$ cat src/rtl/pcie_mwr_tlp_framer.sv
// PCIe MWr32 TLP framer: splits a configured transfer into TLPs of at most
// MAX_PAYLOAD_DW dwords, prepends a 3DW header and shifts payload by one dword.
module pcie_mwr_tlp_framer #(
    parameter int MAX_PAYLOAD_DW = 32
) (
    input  logic        ACLK,
    input  logic        ARESETN,
    input  logic        CFG_START,
    input  logic [31:0] CFG_ADDR,
    input  logic [23:0] CFG_DW_COUNT,
    input  logic [15:0] CFG_REQ_ID,
    output logic        BUSY,
    output logic        DONE,
    input  logic        S00_AXIS_TVALID,
    output logic        S00_AXIS_TREADY,
    input  logic [63:0] S00_AXIS_TDATA,
    input  logic [7:0]  S00_AXIS_TKEEP,
    input  logic        S00_AXIS_TLAST,
    output logic        M00_AXIS_TVALID,
    input  logic        M00_AXIS_TREADY,
    output logic [63:0] M00_AXIS_TDATA,
    output logic [7:0]  M00_AXIS_TKEEP,
    output logic        M00_AXIS_TLAST
);

    localparam logic [23:0] MAX_REM = 24'(MAX_PAYLOAD_DW);
    localparam logic [10:0] MAX_LEN = 11'(MAX_PAYLOAD_DW);

    typedef enum logic [1:0] {
        ST_IDLE = 2'd0,
        ST_HDR  = 2'd1,
        ST_H2D  = 2'd2,
        ST_DATA = 2'd3
    } state_t;

    state_t      state_q, state_d;
    logic [29:0] addr_q, addr_d;
    logic [23:0] rem_q, rem_d;
    logic [15:0] req_id_q, req_id_d;
    logic [7:0]  tag_q, tag_d;
    logic [31:0] hold_q, hold_d;
    logic [10:0] len_q, len_d;
    logic [9:0]  beat_q, beat_d;
    logic        busy_q, busy_d;
    logic        done_q, done_d;

    logic [10:0] cur_len_s;
    logic [9:0]  last_idx_s;
    logic        is_last_s;
    logic        in_hs_s;
    logic        tlp_end_s;
    logic [31:0] h0_s, h1_s, h2_s;
    logic        m_tvalid_s, s_tready_s, m_tlast_s;
    logic [63:0] m_tdata_s;
    logic [7:0]  m_tkeep_s;
    logic        unused_s;

    assign unused_s   = ^{S00_AXIS_TKEEP, S00_AXIS_TLAST, CFG_ADDR[1:0]};

    // Length of the TLP about to start; remaining count is only debited at its header.
    assign cur_len_s  = (rem_q > MAX_REM) ? MAX_LEN : rem_q[10:0];
    assign last_idx_s = len_q[10:1] + 10'd1;
    assign is_last_s  = (beat_q == last_idx_s);
    assign in_hs_s    = S00_AXIS_TVALID && M00_AXIS_TREADY;

    assign h0_s = {1'b0, 2'b10, 5'b00000, 14'b0, cur_len_s[9:0]};
    assign h1_s = {req_id_q, tag_q, ((cur_len_s > 11'd1) ? 4'hF : 4'h0), 4'hF};
    assign h2_s = {addr_q, 2'b00};

    // Next-state, datapath muxing and handshake steering.
    always_comb begin
        state_d    = state_q;
        addr_d     = addr_q;
        rem_d      = rem_q;
        req_id_d   = req_id_q;
        tag_d      = tag_q;
        hold_d     = hold_q;
        len_d      = len_q;
        beat_d     = beat_q;
        busy_d     = busy_q;
        done_d     = 1'b0;
        tlp_end_s  = 1'b0;
        m_tvalid_s = 1'b0;
        s_tready_s = 1'b0;
        m_tdata_s  = 64'h0;
        m_tkeep_s  = 8'h00;
        m_tlast_s  = 1'b0;

        case (state_q)
            ST_IDLE: begin
                if (CFG_START && (CFG_DW_COUNT != 24'd0)) begin
                    addr_d   = CFG_ADDR[31:2];
                    rem_d    = CFG_DW_COUNT;
                    req_id_d = CFG_REQ_ID;
                    busy_d   = 1'b1;
                    state_d  = ST_HDR;
                end else if (CFG_START) begin
                    done_d = 1'b1;
                end else begin
                    state_d = ST_IDLE;
                end
            end
            ST_HDR: begin
                m_tvalid_s = 1'b1;
                m_tdata_s  = {h1_s, h0_s};
                m_tkeep_s  = 8'hFF;
                if (M00_AXIS_TREADY) begin
                    len_d   = cur_len_s;
                    rem_d   = rem_q - {13'd0, cur_len_s};
                    beat_d  = 10'd1;
                    state_d = ST_H2D;
                end else begin
                    state_d = ST_HDR;
                end
            end
            ST_H2D: begin
                m_tvalid_s = S00_AXIS_TVALID;
                s_tready_s = M00_AXIS_TREADY;
                m_tdata_s  = {S00_AXIS_TDATA[31:0], h2_s};
                m_tkeep_s  = 8'hFF;
                m_tlast_s  = is_last_s;
                if (in_hs_s) begin
                    hold_d    = S00_AXIS_TDATA[63:32];
                    beat_d    = beat_q + 10'd1;
                    tlp_end_s = is_last_s;
                    state_d   = ST_DATA;
                end else begin
                    state_d = ST_H2D;
                end
            end
            ST_DATA: begin
                // An even-length TLP ends on a beat carrying only the held dword.
                if (is_last_s && !len_q[0]) begin
                    m_tvalid_s = 1'b1;
                    m_tdata_s  = {32'h0, hold_q};
                    m_tkeep_s  = 8'h0F;
                    m_tlast_s  = 1'b1;
                    tlp_end_s  = M00_AXIS_TREADY;
                end else begin
                    m_tvalid_s = S00_AXIS_TVALID;
                    s_tready_s = M00_AXIS_TREADY;
                    m_tdata_s  = {S00_AXIS_TDATA[31:0], hold_q};
                    m_tkeep_s  = 8'hFF;
                    m_tlast_s  = is_last_s;
                    if (in_hs_s) begin
                        hold_d    = S00_AXIS_TDATA[63:32];
                        beat_d    = beat_q + 10'd1;
                        tlp_end_s = is_last_s;
                    end else begin
                        tlp_end_s = 1'b0;
                    end
                end
            end
            default: begin
                state_d = ST_IDLE;
            end
        endcase

        if (tlp_end_s) begin
            addr_d = addr_q + {19'd0, len_q};
            tag_d  = tag_q + 8'd1;
            if (rem_q != 24'd0) begin
                state_d = ST_HDR;
            end else begin
                state_d = ST_IDLE;
                busy_d  = 1'b0;
                done_d  = 1'b1;
            end
        end else begin
            tag_d = tag_d;
        end
    end

    // State and context registers.
    always_ff @(posedge ACLK or negedge ARESETN) begin
        if (!ARESETN) begin
            state_q  <= ST_IDLE;
            addr_q   <= 30'd0;
            rem_q    <= 24'd0;
            req_id_q <= 16'd0;
            tag_q    <= 8'd0;
            hold_q   <= 32'd0;
            len_q    <= 11'd0;
            beat_q   <= 10'd0;
            busy_q   <= 1'b0;
            done_q   <= 1'b0;
        end else begin
            state_q  <= state_d;
            addr_q   <= addr_d;
            rem_q    <= rem_d;
            req_id_q <= req_id_d;
            tag_q    <= tag_d;
            hold_q   <= hold_d;
            len_q    <= len_d;
            beat_q   <= beat_d;
            busy_q   <= busy_d;
            done_q   <= done_d;
        end
    end

    assign BUSY            = busy_q;
    assign DONE            = done_q;
    assign S00_AXIS_TREADY = s_tready_s;
    assign M00_AXIS_TVALID = m_tvalid_s;
    assign M00_AXIS_TDATA  = m_tdata_s;
    assign M00_AXIS_TKEEP  = m_tkeep_s;
    assign M00_AXIS_TLAST  = m_tlast_s;

endmodule

$ cat config.mk
export PLATFORM = ihp-sg13g2
export DESIGN_NAME = pcie_mwr_tlp_framer
export DESIGN_NICKNAME = d
export VERILOG_FILES = /design/src/rtl/pcie_mwr_tlp_framer.sv
export SDC_FILE = /design/constraint.sdc
export NUM_CORES = 1
export LEC_CHECK = 0
export BUFFER_PORTS_ARGS = -buffer_cell sg13g2_buf_2
export CELL_PAD_IN_SITES_DETAIL_PLACEMENT = 1
export CELL_PAD_IN_SITES_GLOBAL_PLACEMENT = 1
export CORE_MARGIN = 22
export CORE_UTILIZATION = 42
export DETAILED_ROUTE_END_ITERATION = 7
export HOLD_SLACK_MARGIN = 0.15
export PLACE_DENSITY_LB_ADDON = 0.1
export SLEW_MARGIN = 20
export SYNTH_ARGS = -nofsm -noshare
export SYNTH_HDL_FRONTEND = slang
export SYNTH_SLANG_ARGS = --single-unit
$ cat constraint.sdc
create_clock -name ACLK -period 2.48 [get_ports ACLK]
set_clock_uncertainty 0.1 [all_clocks]
set_input_delay 0.124 -clock ACLK [delete_from_list [all_inputs] [get_ports ACLK]]
set_output_delay 0.124 -clock ACLK [all_outputs]
set_load 0.01 [all_outputs]
# == Word-level counts from Yosys, hierarchy flattened ==
# Index checks and enable logic that the tools add are counted.
# totals
out_inout_bits,77
elab_cells,90
reg_bits,135
in_bits,150
# classes
order_cmp,2
eq_ne,8
mux,44
n_addsub,5
reduce_logical,21
# op_table
cell,count
64-bit one-hot mux with 3 select lines,1
30-bit 2-to-1 mux,3
32-bit 2-to-1 mux,2
64-bit 2-to-1 mux,1
32-bit one-hot mux with 2 select lines,1
24-bit 2-to-1 mux,2
24-bit one-hot mux with 2 select lines,1
24-bit nonzero test,2
30-bit by 11-bit adder with 30-bit output,1
10-bit 2-to-1 mux,3
10-bit one-hot mux with 3 select lines,1
"24-bit by 6-bit greater-than comparator with 1-bit output, second input constant",1
24-bit by 11-bit subtractor with 24-bit output,1
"10-bit by 1-bit adder with 10-bit output, second input constant",2
1-bit 2-to-1 mux,16
8-bit one-hot mux with 2 select lines,1
"11-bit by 1-bit greater-than comparator with 1-bit output, second input constant",1
11-bit 2-to-1 mux,1
10-bit == test,1
2-bit AND reduction,5
"8-bit by 1-bit adder with 8-bit output, second input constant",1
2-bit 2-to-1 mux,4
8-bit 2-to-1 mux,1
2-bit nonzero test,4
15 further kinds,23

# == Depth between registers and ports, before layout ==
# Gate-level depths: netlist of the first run.
# logic_depth
depth_word,7
ltp_mapped,12

# == Worst setup path after synthesis of the first run ==
# No wires, ideal clock.
# synth_timing
kind,register to register
start,register len_q[3]
end,register hold_q[30]
path_buffers,3
t_arrival_ns,1.520
required_ns,2.258
path_stages_with_launch,11
slack_ns,0.738
cell_sequence,dfrbpq_1 buf_16 xnor2_1 nor2b_1 a221oi_1 or2_1 buf_8 nor3_2 nor3_2 buf_8 mux2_1
# synth_via
elab_chain_len,5
# synth_rtl
element,line,source
start: declaration,42,"logic [10:0] len_q, len_d;"
start signal: assignment,194,len_q <= len_d;
10-bit by 1-bit adder with 10-bit output,62,assign last_idx_s = len_q[10:1] + 10'd1;
10-bit == test,63,assign is_last_s = (beat_q == last_idx_s);
1-bit logical AND,133,if (is_last_s && !len_q[0]) begin
2-bit != test (no source line),n/a,
2-bit AND reduction (no source line),n/a,
end signal: assignment,193,hold_q <= hold_d;
end: declaration,41,"logic [31:0] hold_q, hold_d;"
# Every way passes these cells.
# A chain may end at the register's enable or synchronous reset.

# == Worst setup path in the final report of the first run ==
# layout_timing
start,input CFG_DW_COUNT[18]
end,register rem_q[4]
# layout_via
elab_chain_len,4
# layout_rtl
element,line,source
start: declaration,10,"input logic [23:0] CFG_DW_COUNT,"
24-bit nonzero test,91,if (CFG_START && (CFG_DW_COUNT != 24'd0)) begin
1-bit logical AND,91,
2-bit != test (no source line),n/a,
3-bit AND reduction (no source line),n/a,
end signal: assignment,190,rem_q <= rem_d;
end: declaration,38,"logic [23:0] rem_q, rem_d;"
# Every way passes these cells.

==> results.toml, run 1 <==
[cells_and_area]
seq_area_sq_um = 6370
multi_input_area_sq_um = 7030
final_area_sq_um = 19800
drive_gt1_frac = 0.218
syn2layout_area_growth_pct = 36.8
fin_nets = 1490
diodes = 0
n_fill_cell = 2204

[floorplanning]
initial_utilization = 0.430
die_h_um = 230
rows = 48
tap-cell-count = 0
die_w_um = 230
core_sq_um = 33600
ioPinCount = 227
die_area_sq_um = 52700

[pwr]
peakVddDrop_uv = 8410
power_density_nw_per_um2 = 532
p_total_mw = 10.5
power.leakage_nw = 889

[place]
hpwl_um = 30700
gp_congestion = 0.576
numPortBuffers = 215
dpl-instance-area_sq_um = 16300

[sta]
max_clock_freq_mhz = 441
fin_setup_tns_ps = 0
fin_crit_sh = 0.915
worst_hold_slack_ps = 184
worstMarginPinSlew_ps = 355
finalCriticalPeriod_ps = 2270
setup_viol = 0
finalMaxSlewViolations = 0
slew_headroom = 0.859
rsz0062_at_grt = "false"
drv_fanout = 1
hold_viol = 0

[setup_path]
crit_chain = "dlygate4sd3_1 -> buf_2 -> nor4_1 -> and4_1 -> a21o_1 -> nand2_1 -> o21ai_1 -> a22oi_1 -> dlygate4sd3_1 -> inv_1"
cp-end-kind = "flop"
cp-start-kind = "primary input"
cp_data_arrival_time_ps = 2420
path_buf_inv = 4
critPathTopFamily = "buffers and inverters"
critPathMaxFanout = 8
cp_common_cell = "dlygate4sd3_1"
max_stage_delay_ps = 420
critPathSlowestCell = "dlygate4sd3_1"
required_ps = 2630
path_class = "primary input to flop"

[yosys]
synth_fp_nets = 1095
ys_ff_latch = 130
avgSynthCellArea_sq_um = 15.3
yosysUniqueCellTypes = 36
seq_area_frac_synth = 0.440
synthesis.area_sq_um = 14500
synth_warnings = 1
synth_cells = 945

[route]
top_layer = "Metal4"
dr.first_iter.drc_count = 366
detail-route-antenna-nets = 0
vias = 8180
dr_wl_metal4_um = 804
remaining_drc_errors = 0
dr_wl_metal3_um = 18500
finalWirelength_um = 41700
vias_per_cell = 6.10
drt-metal2-wl_um = 22400
drt-pass1-iter-count = 4
wl_per_cell_um = 31.1

[global_route]
overflow = 0
grt_use_total = 0.105
grt_pass1_vias = 8731
antenna_found_initial = 0
grt_max_degree = 17
grt_pass1_wl_um = 62900

[cts]
clkSinkCount = 130
htreeDepth = 5
clockRootBuffer = "buf_8"
cts_buffers = 49
insertion_delay_ps = 370
cts_tree = "built"
clock_path_buffers = 3
clk_pin_slew_worst_paths_ps = 20

[run]
maxCapViolCount = 0

[hold_path]
hold_class = "flop to flop"

[status]
violations = "fanout limit"
status = "finished with violations"
sequential cells by signal, indices dropped and copies added, names as in the netlist:
| name | count |
|---|---|
| beat_q | 10 |
| addr_q | 30 |
| tag_q | 8 |
| DONE | 1 |
| rem_q | 24 |
| hold_q | 32 |
| req_id_q | 16 |
| len_q | 6 |
| state_q | 2 |
| BUSY | 1 |
area by class of cell:
| class | instances | area share |
|---|---|---|
| inverters | 52 | 0.0144 |
| multi-input cells | 676 | 0.355 |
| flip-flops and latches | 130 | 0.322 |
| repair buffers | 431 | 0.232 |
| clock buffers | 49 | 0.0760 |
| clock inverters | 2 | 0.000550 |
worst paths after layout:
| kind | from | endpoint | slack (ps) | cells after the start |
|---|---|---|---|---|
| min in group asynchronous | ARESETN | rem_q[15] | 280 | 2 |
| worst max-delay path | CFG_DW_COUNT[18] | rem_q[4] | 210 | 10 |
| worst min register to register | tag_q[7] | tag_q[7] | 180 | 1 |
| worst min-delay path | tag_q[7] | tag_q[7] | 180 | 1 |
| max in group asynchronous | ARESETN | addr_q[24] | 1330 | 5 |
| worst max register to register | len_q[1] | hold_q[14] | 250 | 10 |
per-stage QoR:
step | util | worst slack, ps | instances
6_report | 0.589 | 212 | 1340
3_5_place_dp | 0.485 | 245 | 1168
4_1_cts | 0.587 | 66.4 | 1335
5_1_grt | 0.589 | 35.0 | 1340
2_1_floorplan | - | 738 | 945
3_3_place_gp | 0.485 | 336 | 1168
layer usage:
layer / track usage / vias up
Metal4: 0.000254 / 0
Metal3: 0.167 / 133
Metal2: 0.261 / 3869
Metal1: - / 4178
Metal5: 0 / -
cells in the mapped netlist (all sizes together):
library cell  number  share of area
nor3              28          0.021
nand2             93          0.047
a221oi            11          0.011
o21ai             77          0.048
xnor2             15          0.015
nand3b             6         0.0053
xor2               4         0.0040
a21oi             79          0.051
nand4             16          0.012
a22oi             42          0.032
nand3             31          0.019
and2              39          0.024
mux2              52          0.065
or2                7         0.0044
and4               4         0.0040
nand2b            32          0.020
nor2b              4         0.0025
inv               52          0.020
or4                4         0.0040
and3               8         0.0070
nor2              52          0.026
nor4              22          0.017
or3                6         0.0054
dfrbpq           130           0.44
buf               87          0.056
a21o              44          0.039
kinds of logic after synthesis:
| logic type | count (synthesis) | share of synthesized area |
|---|---|---|
| xor+xnor | 19 | 0.0191 |
| mux | 52 | 0.0655 |
| buf+inv | 139 | 0.0753 |
| flops | 130 | 0.440 |
| compound gates | 253 | 0.180 |
| simple gates | 352 | 0.220 |
timing repair:
| item | 4_1_cts | 5_1_grt |
|---|---|---|
| setup buffers | 0 | 5 |
| endpoints found under the setup margin | 11 | 21 |
| hold buffers | 116 | 0 |
| endpoints found under the hold margin | 129 | 0 |
| gates cloned | 0 | 0 |
| resized for setup | 1 | 3 |
| pin swaps | 0 | 4 |
power breakdown:
| group | switching, mW | internal (mW) |
|---|---|---|
| Combinational | 1.78 | 1.56 |
| Sequential | 0.459 | 3.99 |
| Clock | 0.820 | 1.91 |
| Total | 3.06 | 7.47 |
cells in the final DEF, fill, tap and decap left out, types with 5 or more instances in the layout:
cell type and instances:
a21o_1 44, a21oi_1 75, a221oi_1 11, a22oi_1 42, and2_1 39, and3_1 8
buf_1 91, buf_16 16, buf_2 223, buf_8 33, dfrbpq_1 130, dlygate4sd3_1 116
inv_1 53, mux2_1 49, nand2_1 93, nand2b_1 32, nand3_1 31, nand3b_1 6
nand4_1 16, nor2_1 51, nor3_1 21, nor3_2 7, nor4_1 20, o21ai_1 77
or2_1 7, or3_1 5, xnor2_1 15
Note: power is estimated with default switching activity, not from simulation.
==> inputs of run 2 (changes only) <==
ABC_AREA = 1   (was unset)
CORE_UTILIZATION = 41   (was 42)
==> run 2 against run 1 <==
Net effect: the flow still finishes with violations (fanout limit); sequential power is 1% lower; maximum frequency is 8.1% lower; synthesized cell count is 1.1% higher; global-route usage is 0.19 points higher; clock-buffer cell count stayed put; via count is 2.3% lower; utilization is 0.56 points higher; critical path depth is 7 higher; die area is 4.3% lower; non-clock buffer count is 2 lower; final cell count is 3.4% higher; first-iteration DRC count is 16% lower; highest routed layer unchanged.
==> results.toml, run 2 <==
[status]
status = "finished with violations"
violations = "fanout limit"

[sta]
slew_headroom = 0.873
hold_viol = 0
fin_crit_sh = 0.996
worstMarginPinSlew_ps = 319
finalMaxSlewViolations = 0
setup_ws_ps = 10.8
finalCriticalPeriod_ps = 2470
setup_viol = 0
fin_setup_tns_ps = 0
max_clock_freq_mhz = 405
rsz0062_at_grt = "true"
drv_fanout = 1

[setup_path]
r2r-start = "len_q[0]"
path_class = "flop to flop"
cp.depth = 17
reg2reg_to = "addr_q[25]"
cp-endpoint = "addr_q[25]"
cp_data_arrival_time_ps = 2610
crit_chain = "nand2_2 -> o21ai_1 -> nand2_2 -> nand3_1 -> nand3_1 -> nand2_2 -> nand4_1 -> buf_2 -> nor3_2 -> nand4_1 -> nor3_2 -> nand4_1 -> nor3_2 -> nand3_1 -> buf_2 -> o21ai_1 -> o21ai_1"
startpoint = "len_q[0]"
path_buf_inv = 2
cp-end-kind = "flop"
max_stage_delay_ps = 190
r2r_slack_ps = 10
critPathSlowestCell = "nand4_1"
cp-start-kind = "flop"
critPathMaxFanout = 3
required_ps = 2620
r2r_cells = 17
critPathTopFamily = "simple AND/OR/NAND/NOR gates"

[yosys]
synthTopCellsByArea = "dfrbpq_1, o21ai_1, nand2_1, inv_1, nor2_1"
synth.largest_area_cell = "dfrbpq_1"
synth_top_area_share = 0.476
ys_ff_latch = 130
synth.most_common_cell = "nand2_1"
yosysUniqueCellTypes = 30
avgSynthCellArea_sq_um = 14.0
synthesis.area_sq_um = 13400
ys.flop_type = "dfrbpq_1"
synth_common_cells = "nand2_1, o21ai_1, inv_1, dfrbpq_1, nor2_1"
seq_area_frac_synth = 0.476
synth_warnings = 1
synth_cells = 955
synth_fp_nets = 1105

[place]
hpwl_um = 29300
gp_congestion = 0.611
dp_slack_ps = 50.6
dpl-instance-area_sq_um = 15600
numPortBuffers = 215

[cells_and_area]
fin_util = 0.594
seq_area_sq_um = 6380
largest-register = "hold_q"
syn2layout_area_growth_pct = 42.5
final_area_sq_um = 19100
fin_nets = 1536
diodes = 0
largest_register_ffs = 32
reg_top3 = "hold_q x32, addr_q x30, rem_q x24"
drive_gt1_frac = 0.219
layout.cells.most_common = "buf_2"
multi_input_area_sq_um = 5890
mostFrequentLayoutCells = "buf_2, nand2_1, o21ai_1"
n_fill_cell = 2188

[route]
drt-pass1-iter-count = 4
remaining_drc_errors = 0
dr.first_iter.drc_count = 306
vias_per_cell = 5.77
wl_per_cell_um = 29.6
finalWirelength_um = 41000
detail-route-antenna-nets = 0
vias = 7991

[floorplanning]
core_sq_um = 32100
tap-cell-count = 0
die_w_um = 225
rows = 47
die_h_um = 225
initial_utilization = 0.417
ioPinCount = 227
die_area_sq_um = 50500

[global_route]
grt_max_degree = 17
grt_pass1_wl_um = 61800
grt_pass1_vias = 8591
grt_use_total = 0.106
antenna_found_initial = 0
overflow = 0

[pwr]
power.leakage_nw = 820
p_total_mw = 10.6
peakVddDrop_uv = 8490
power_density_nw_per_um2 = 555

[cts]
clockRootBuffer = "buf_8"
clkSinkCount = 130
cts_tree = "built"
cts_buffers = 49
clk_pin_slew_worst_paths_ps = 20
insertion_delay_ps = 370
htreeDepth = 5
clock_path_buffers = 3

[run]
maxCapViolCount = 0

[hold_path]
min_from = "S00_AXIS_TVALID"
hold_class = "primary input to flop"
-- run 2: cell families (layout without fill, tap and decap cells) --
| group | count (synthesis) | in the layout | synth area share |
|---|---|---|---|
| xor gates and xnor gates | 21 | 21 | 0.0228 |
| and+or+nand+nor | 366 | 366 | 0.219 |
| DFF | 130 | 130 | 0.476 |
| AOI/OAI and AO/OA | 226 | 226 | 0.160 |
| muxes | 27 | 27 | 0.0366 |
| buffers and inverters | 185 | 616 | 0.0859 |
-- run 2: final cells by class --
| type | count | area share |
|---|---|---|
| sequential | 130 | 0.335 |
| clock inverter | 2 | 0.000571 |
| timing repair buffer | 429 | 0.238 |
| inverter | 136 | 0.0390 |
| multi-input combinational | 640 | 0.309 |
| clock buffer | 49 | 0.0789 |
-- run 2: per-stage QoR --
stage / cells / hold slack [ps]
2_1_floorplan: 955 / 121
3_3_place_gp: 1207 / 171
3_5_place_dp: 1207 / 184
4_1_cts: 1366 / 156
5_1_grt: 1386 / 174
6_report: 1386 / 155
-- run 2: how the worst min path moves through the flow --
stage          slack (ps)    endpoint  cells past startpoint
5_1_grt               170  hold_q[13]                      6
3_5_place_dp          180    tag_q[2]                      1
6_report              160  hold_q[13]                      6
4_1_cts               160  hold_q[13]                      6
3_3_place_gp          170    tag_q[5]                      1
2_1_floorplan         120        BUSY                      0
-- run 2: worst register-to-register path: cells and delay by family (launching register included) --
family | cells | stage delay [ps]
flip-flops | 1 | 180
buffers and inverters | 2 | 240
AND/OR/NAND/NOR | 12 | 1430
AO/OA/AOI/OAI | 3 | 390
-- run 2: layer usage --
metal / vias up / wire, um / global-route usage
Metal1: 4087 / - / -
Metal2: 3779 / 21300 / 0.256
Metal3: 125 / 18700 / 0.176
Metal4: 0 / 977 / 0.00313
Metal5: - / 0 / 0
-- run 2: where the power goes --
group          total (mW)  internal (mW)  switching, mW
combinational        3.47           1.42           2.05
clock                2.71           1.91          0.802
sequential           4.39           4.02          0.367
-- run 2: timing repair --
item / in CTS / in global routing
endpoints found under the setup margin: 7 / 42
setup buffers: 0 / 20
gates resized for setup: 3 / 19
cloned: 0 / 0
hold buffers: 108 / 0
pin swaps: 0 / 16
hold endpoints to repair: 117 / 0
==> inputs of run 3 (changes only) <==
MAX_ROUTING_LAYER = Metal4   (was unset)
==> run 3 against run 2 <==
Net effect: the flow still finishes with violations (fanout limit); via count is 0.46% lower; critical path depth grew 3; register-to-register slack barely moved; global-route usage up 4.1 points.
==> results.toml, run 3 (synthesis gave the netlist of run 2 again) <==
[setup_path]
max_stage_delay_ps = 190
crit_chain = "nand2_2 -> o21ai_1 -> nand2_2 -> nand3_1 -> nand3_1 -> nand2_2 -> nand4_1 -> buf_2 -> nor3_2 -> nand4_1 -> nor3_2 -> nand4_1 -> nor3_2 -> buf_2 -> nand3_1 -> nor2_1 -> nand2_1 -> nand3_1 -> nand2_1 -> nand2_1"
path_class = "flop to flop"
critPathSlowestCell = "nand4_1"
reg2reg_to = "addr_q[29]"
cp-end-kind = "flop"
critPathTopFamily = "simple AND/OR/NAND/NOR gates"
cp-endpoint = "addr_q[29]"
r2r_cells = 20
startpoint = "len_q[0]"
r2r_slack_ps = 20
path_buf_inv = 2
critPathMaxFanout = 3
cp-start-kind = "flop"
cp_data_arrival_time_ps = 2610
r2r-start = "len_q[0]"
cp.depth = 20
required_ps = 2630
cp_common_cell = "nand3_1"

[floorplanning]
die_w_um = 225
ioPinCount = 227
initial_utilization = 0.417
die_area_sq_um = 50500
die_h_um = 225
tap-cell-count = 0
rows = 47
core_sq_um = 32100

[run]
maxCapViolCount = 0

[sta]
slew_headroom = 0.872
fin_crit_sh = 0.992
finalMaxSlewViolations = 0
fin_setup_tns_ps = 0
drv_fanout = 1
hold_viol = 0
setup_viol = 0
worstMarginPinSlew_ps = 320
max_clock_freq_mhz = 407
finalCriticalPeriod_ps = 2460
rsz0062_at_grt = "true"
setup_ws_ps = 20.0
worst_hold_slack_ps = 160

[cts]
clock_path_buffers = 3
clockRootBuffer = "buf_8"
htreeDepth = 5
clk_pin_slew_worst_paths_ps = 30
clkSinkCount = 130
cts_tree = "built"
cts_buffers = 49
insertion_delay_ps = 370

[hold_path]
hold_path_depth = 6
hold_class = "primary input to flop"

[place]
dpl-instance-area_sq_um = 15600
gp_congestion = 0.771
dp_slack_ps = 50.6
hpwl_um = 29300
numPortBuffers = 215
place_inst = 1207

[route]
remaining_drc_errors = 0
vias_per_cell = 5.74
dr.first_iter.drc_count = 290
wl_per_cell_um = 29.6
finalWirelength_um = 41000
vias = 7954
drt-pass1-iter-count = 4
detail-route-antenna-nets = 0

[pwr]
peakVddDrop_uv = 8500
power_density_nw_per_um2 = 555
power.leakage_nw = 820
p_total_mw = 10.6

[cells_and_area]
drive_gt1_frac = 0.219
reg_top3 = "hold_q x32, addr_q x30, rem_q x24"
diodes = 0
final_area_sq_um = 19100
largest-register = "hold_q"
fin_nets = 1536
instances_no_fill = 1386
mostFrequentLayoutCells = "buf_2, nand2_1, o21ai_1"
syn2layout_area_growth_pct = 42.4
fin_util = 0.594
layout.cells.most_common = "buf_2"
largest_register_ffs = 32

[global_route]
grt_max_degree = 17
grt_pass1_vias = 8682
grt_pass1_wl_um = 62000
overflow = 0
antenna_found_initial = 0
grt_use_total = 0.148

[status]
violations = "fanout limit"
status = "finished with violations"
==> run 3: cell count changes in the layout (fill, tap and decap cells not counted) <==
cell   before  now
buf_2     225  226
buf_4       4    3
==> run 3: area by class of cell <==
type                            count  area, sq um
Timing Repair Buffer              429         4530
Sequential cell                   130         6380
Fill cell                        2189        13000
Multi-Input combinational cell    640         5890
Clock buffer                       49         1500
Inverter                          136          744
Clock inverter                      2         10.9
==> run 3: layer usage <==
| metal | GRT usage | wire length, um | vias to the layer above |
|---|---|---|---|
| Metal5 | - | 0 | - |
| Metal1 | - | - | 4087 |
| Metal4 | 0.00313 | 916 | 0 |
| Metal2 | 0.257 | 21400 | 3755 |
| Metal3 | 0.175 | 18700 | 112 |
==> run 3: worst min path at each step <==
stage / from / end / slack (ps)
CTS: S00_AXIS_TVALID / hold_q[13] / 160
finish: S00_AXIS_TVALID / hold_q[13] / 160
detailed placement: tag_q[2] / tag_q[2] / 180
global route: CFG_REQ_ID[5] / req_id_q[5] / 170
global placement: tag_q[5] / tag_q[5] / 170
floorplan: ARESETN / BUSY / 120
==> run 3: worst register-to-register path, stage delays in order, from the launching register on <==
cell and delay (ps):
dfrbpq_2 180, nand2_2 60, o21ai_1 150, nand2_2 80
nand3_1 60, nand3_1 100, nand2_2 60, nand4_1 80
buf_2 110, nor3_2 120, nand4_1 190, nor3_2 130
nand4_1 180, nor3_2 180, buf_2 130, nand3_1 130
nor2_1 100, nand2_1 60, nand3_1 40, nand2_1 60
nand2_1 40
==> run 3: power breakdown <==
group / internal, mW / switching, mW
clock: 1.91 / 0.805
sequential: 4.02 / 0.369
combinational: 1.41 / 2.05
total: 7.35 / 3.22
==> run 3: timing repair <==
action | CTS | global route
gates resized for setup | 3 | 18
setup buffers | 0 | 20
pin swaps | 0 | 16
endpoints found under the setup margin | 7 | 41
hold endpoints to repair | 117 | 0
cloned | 0 | 0
hold buffers | 108 | 0
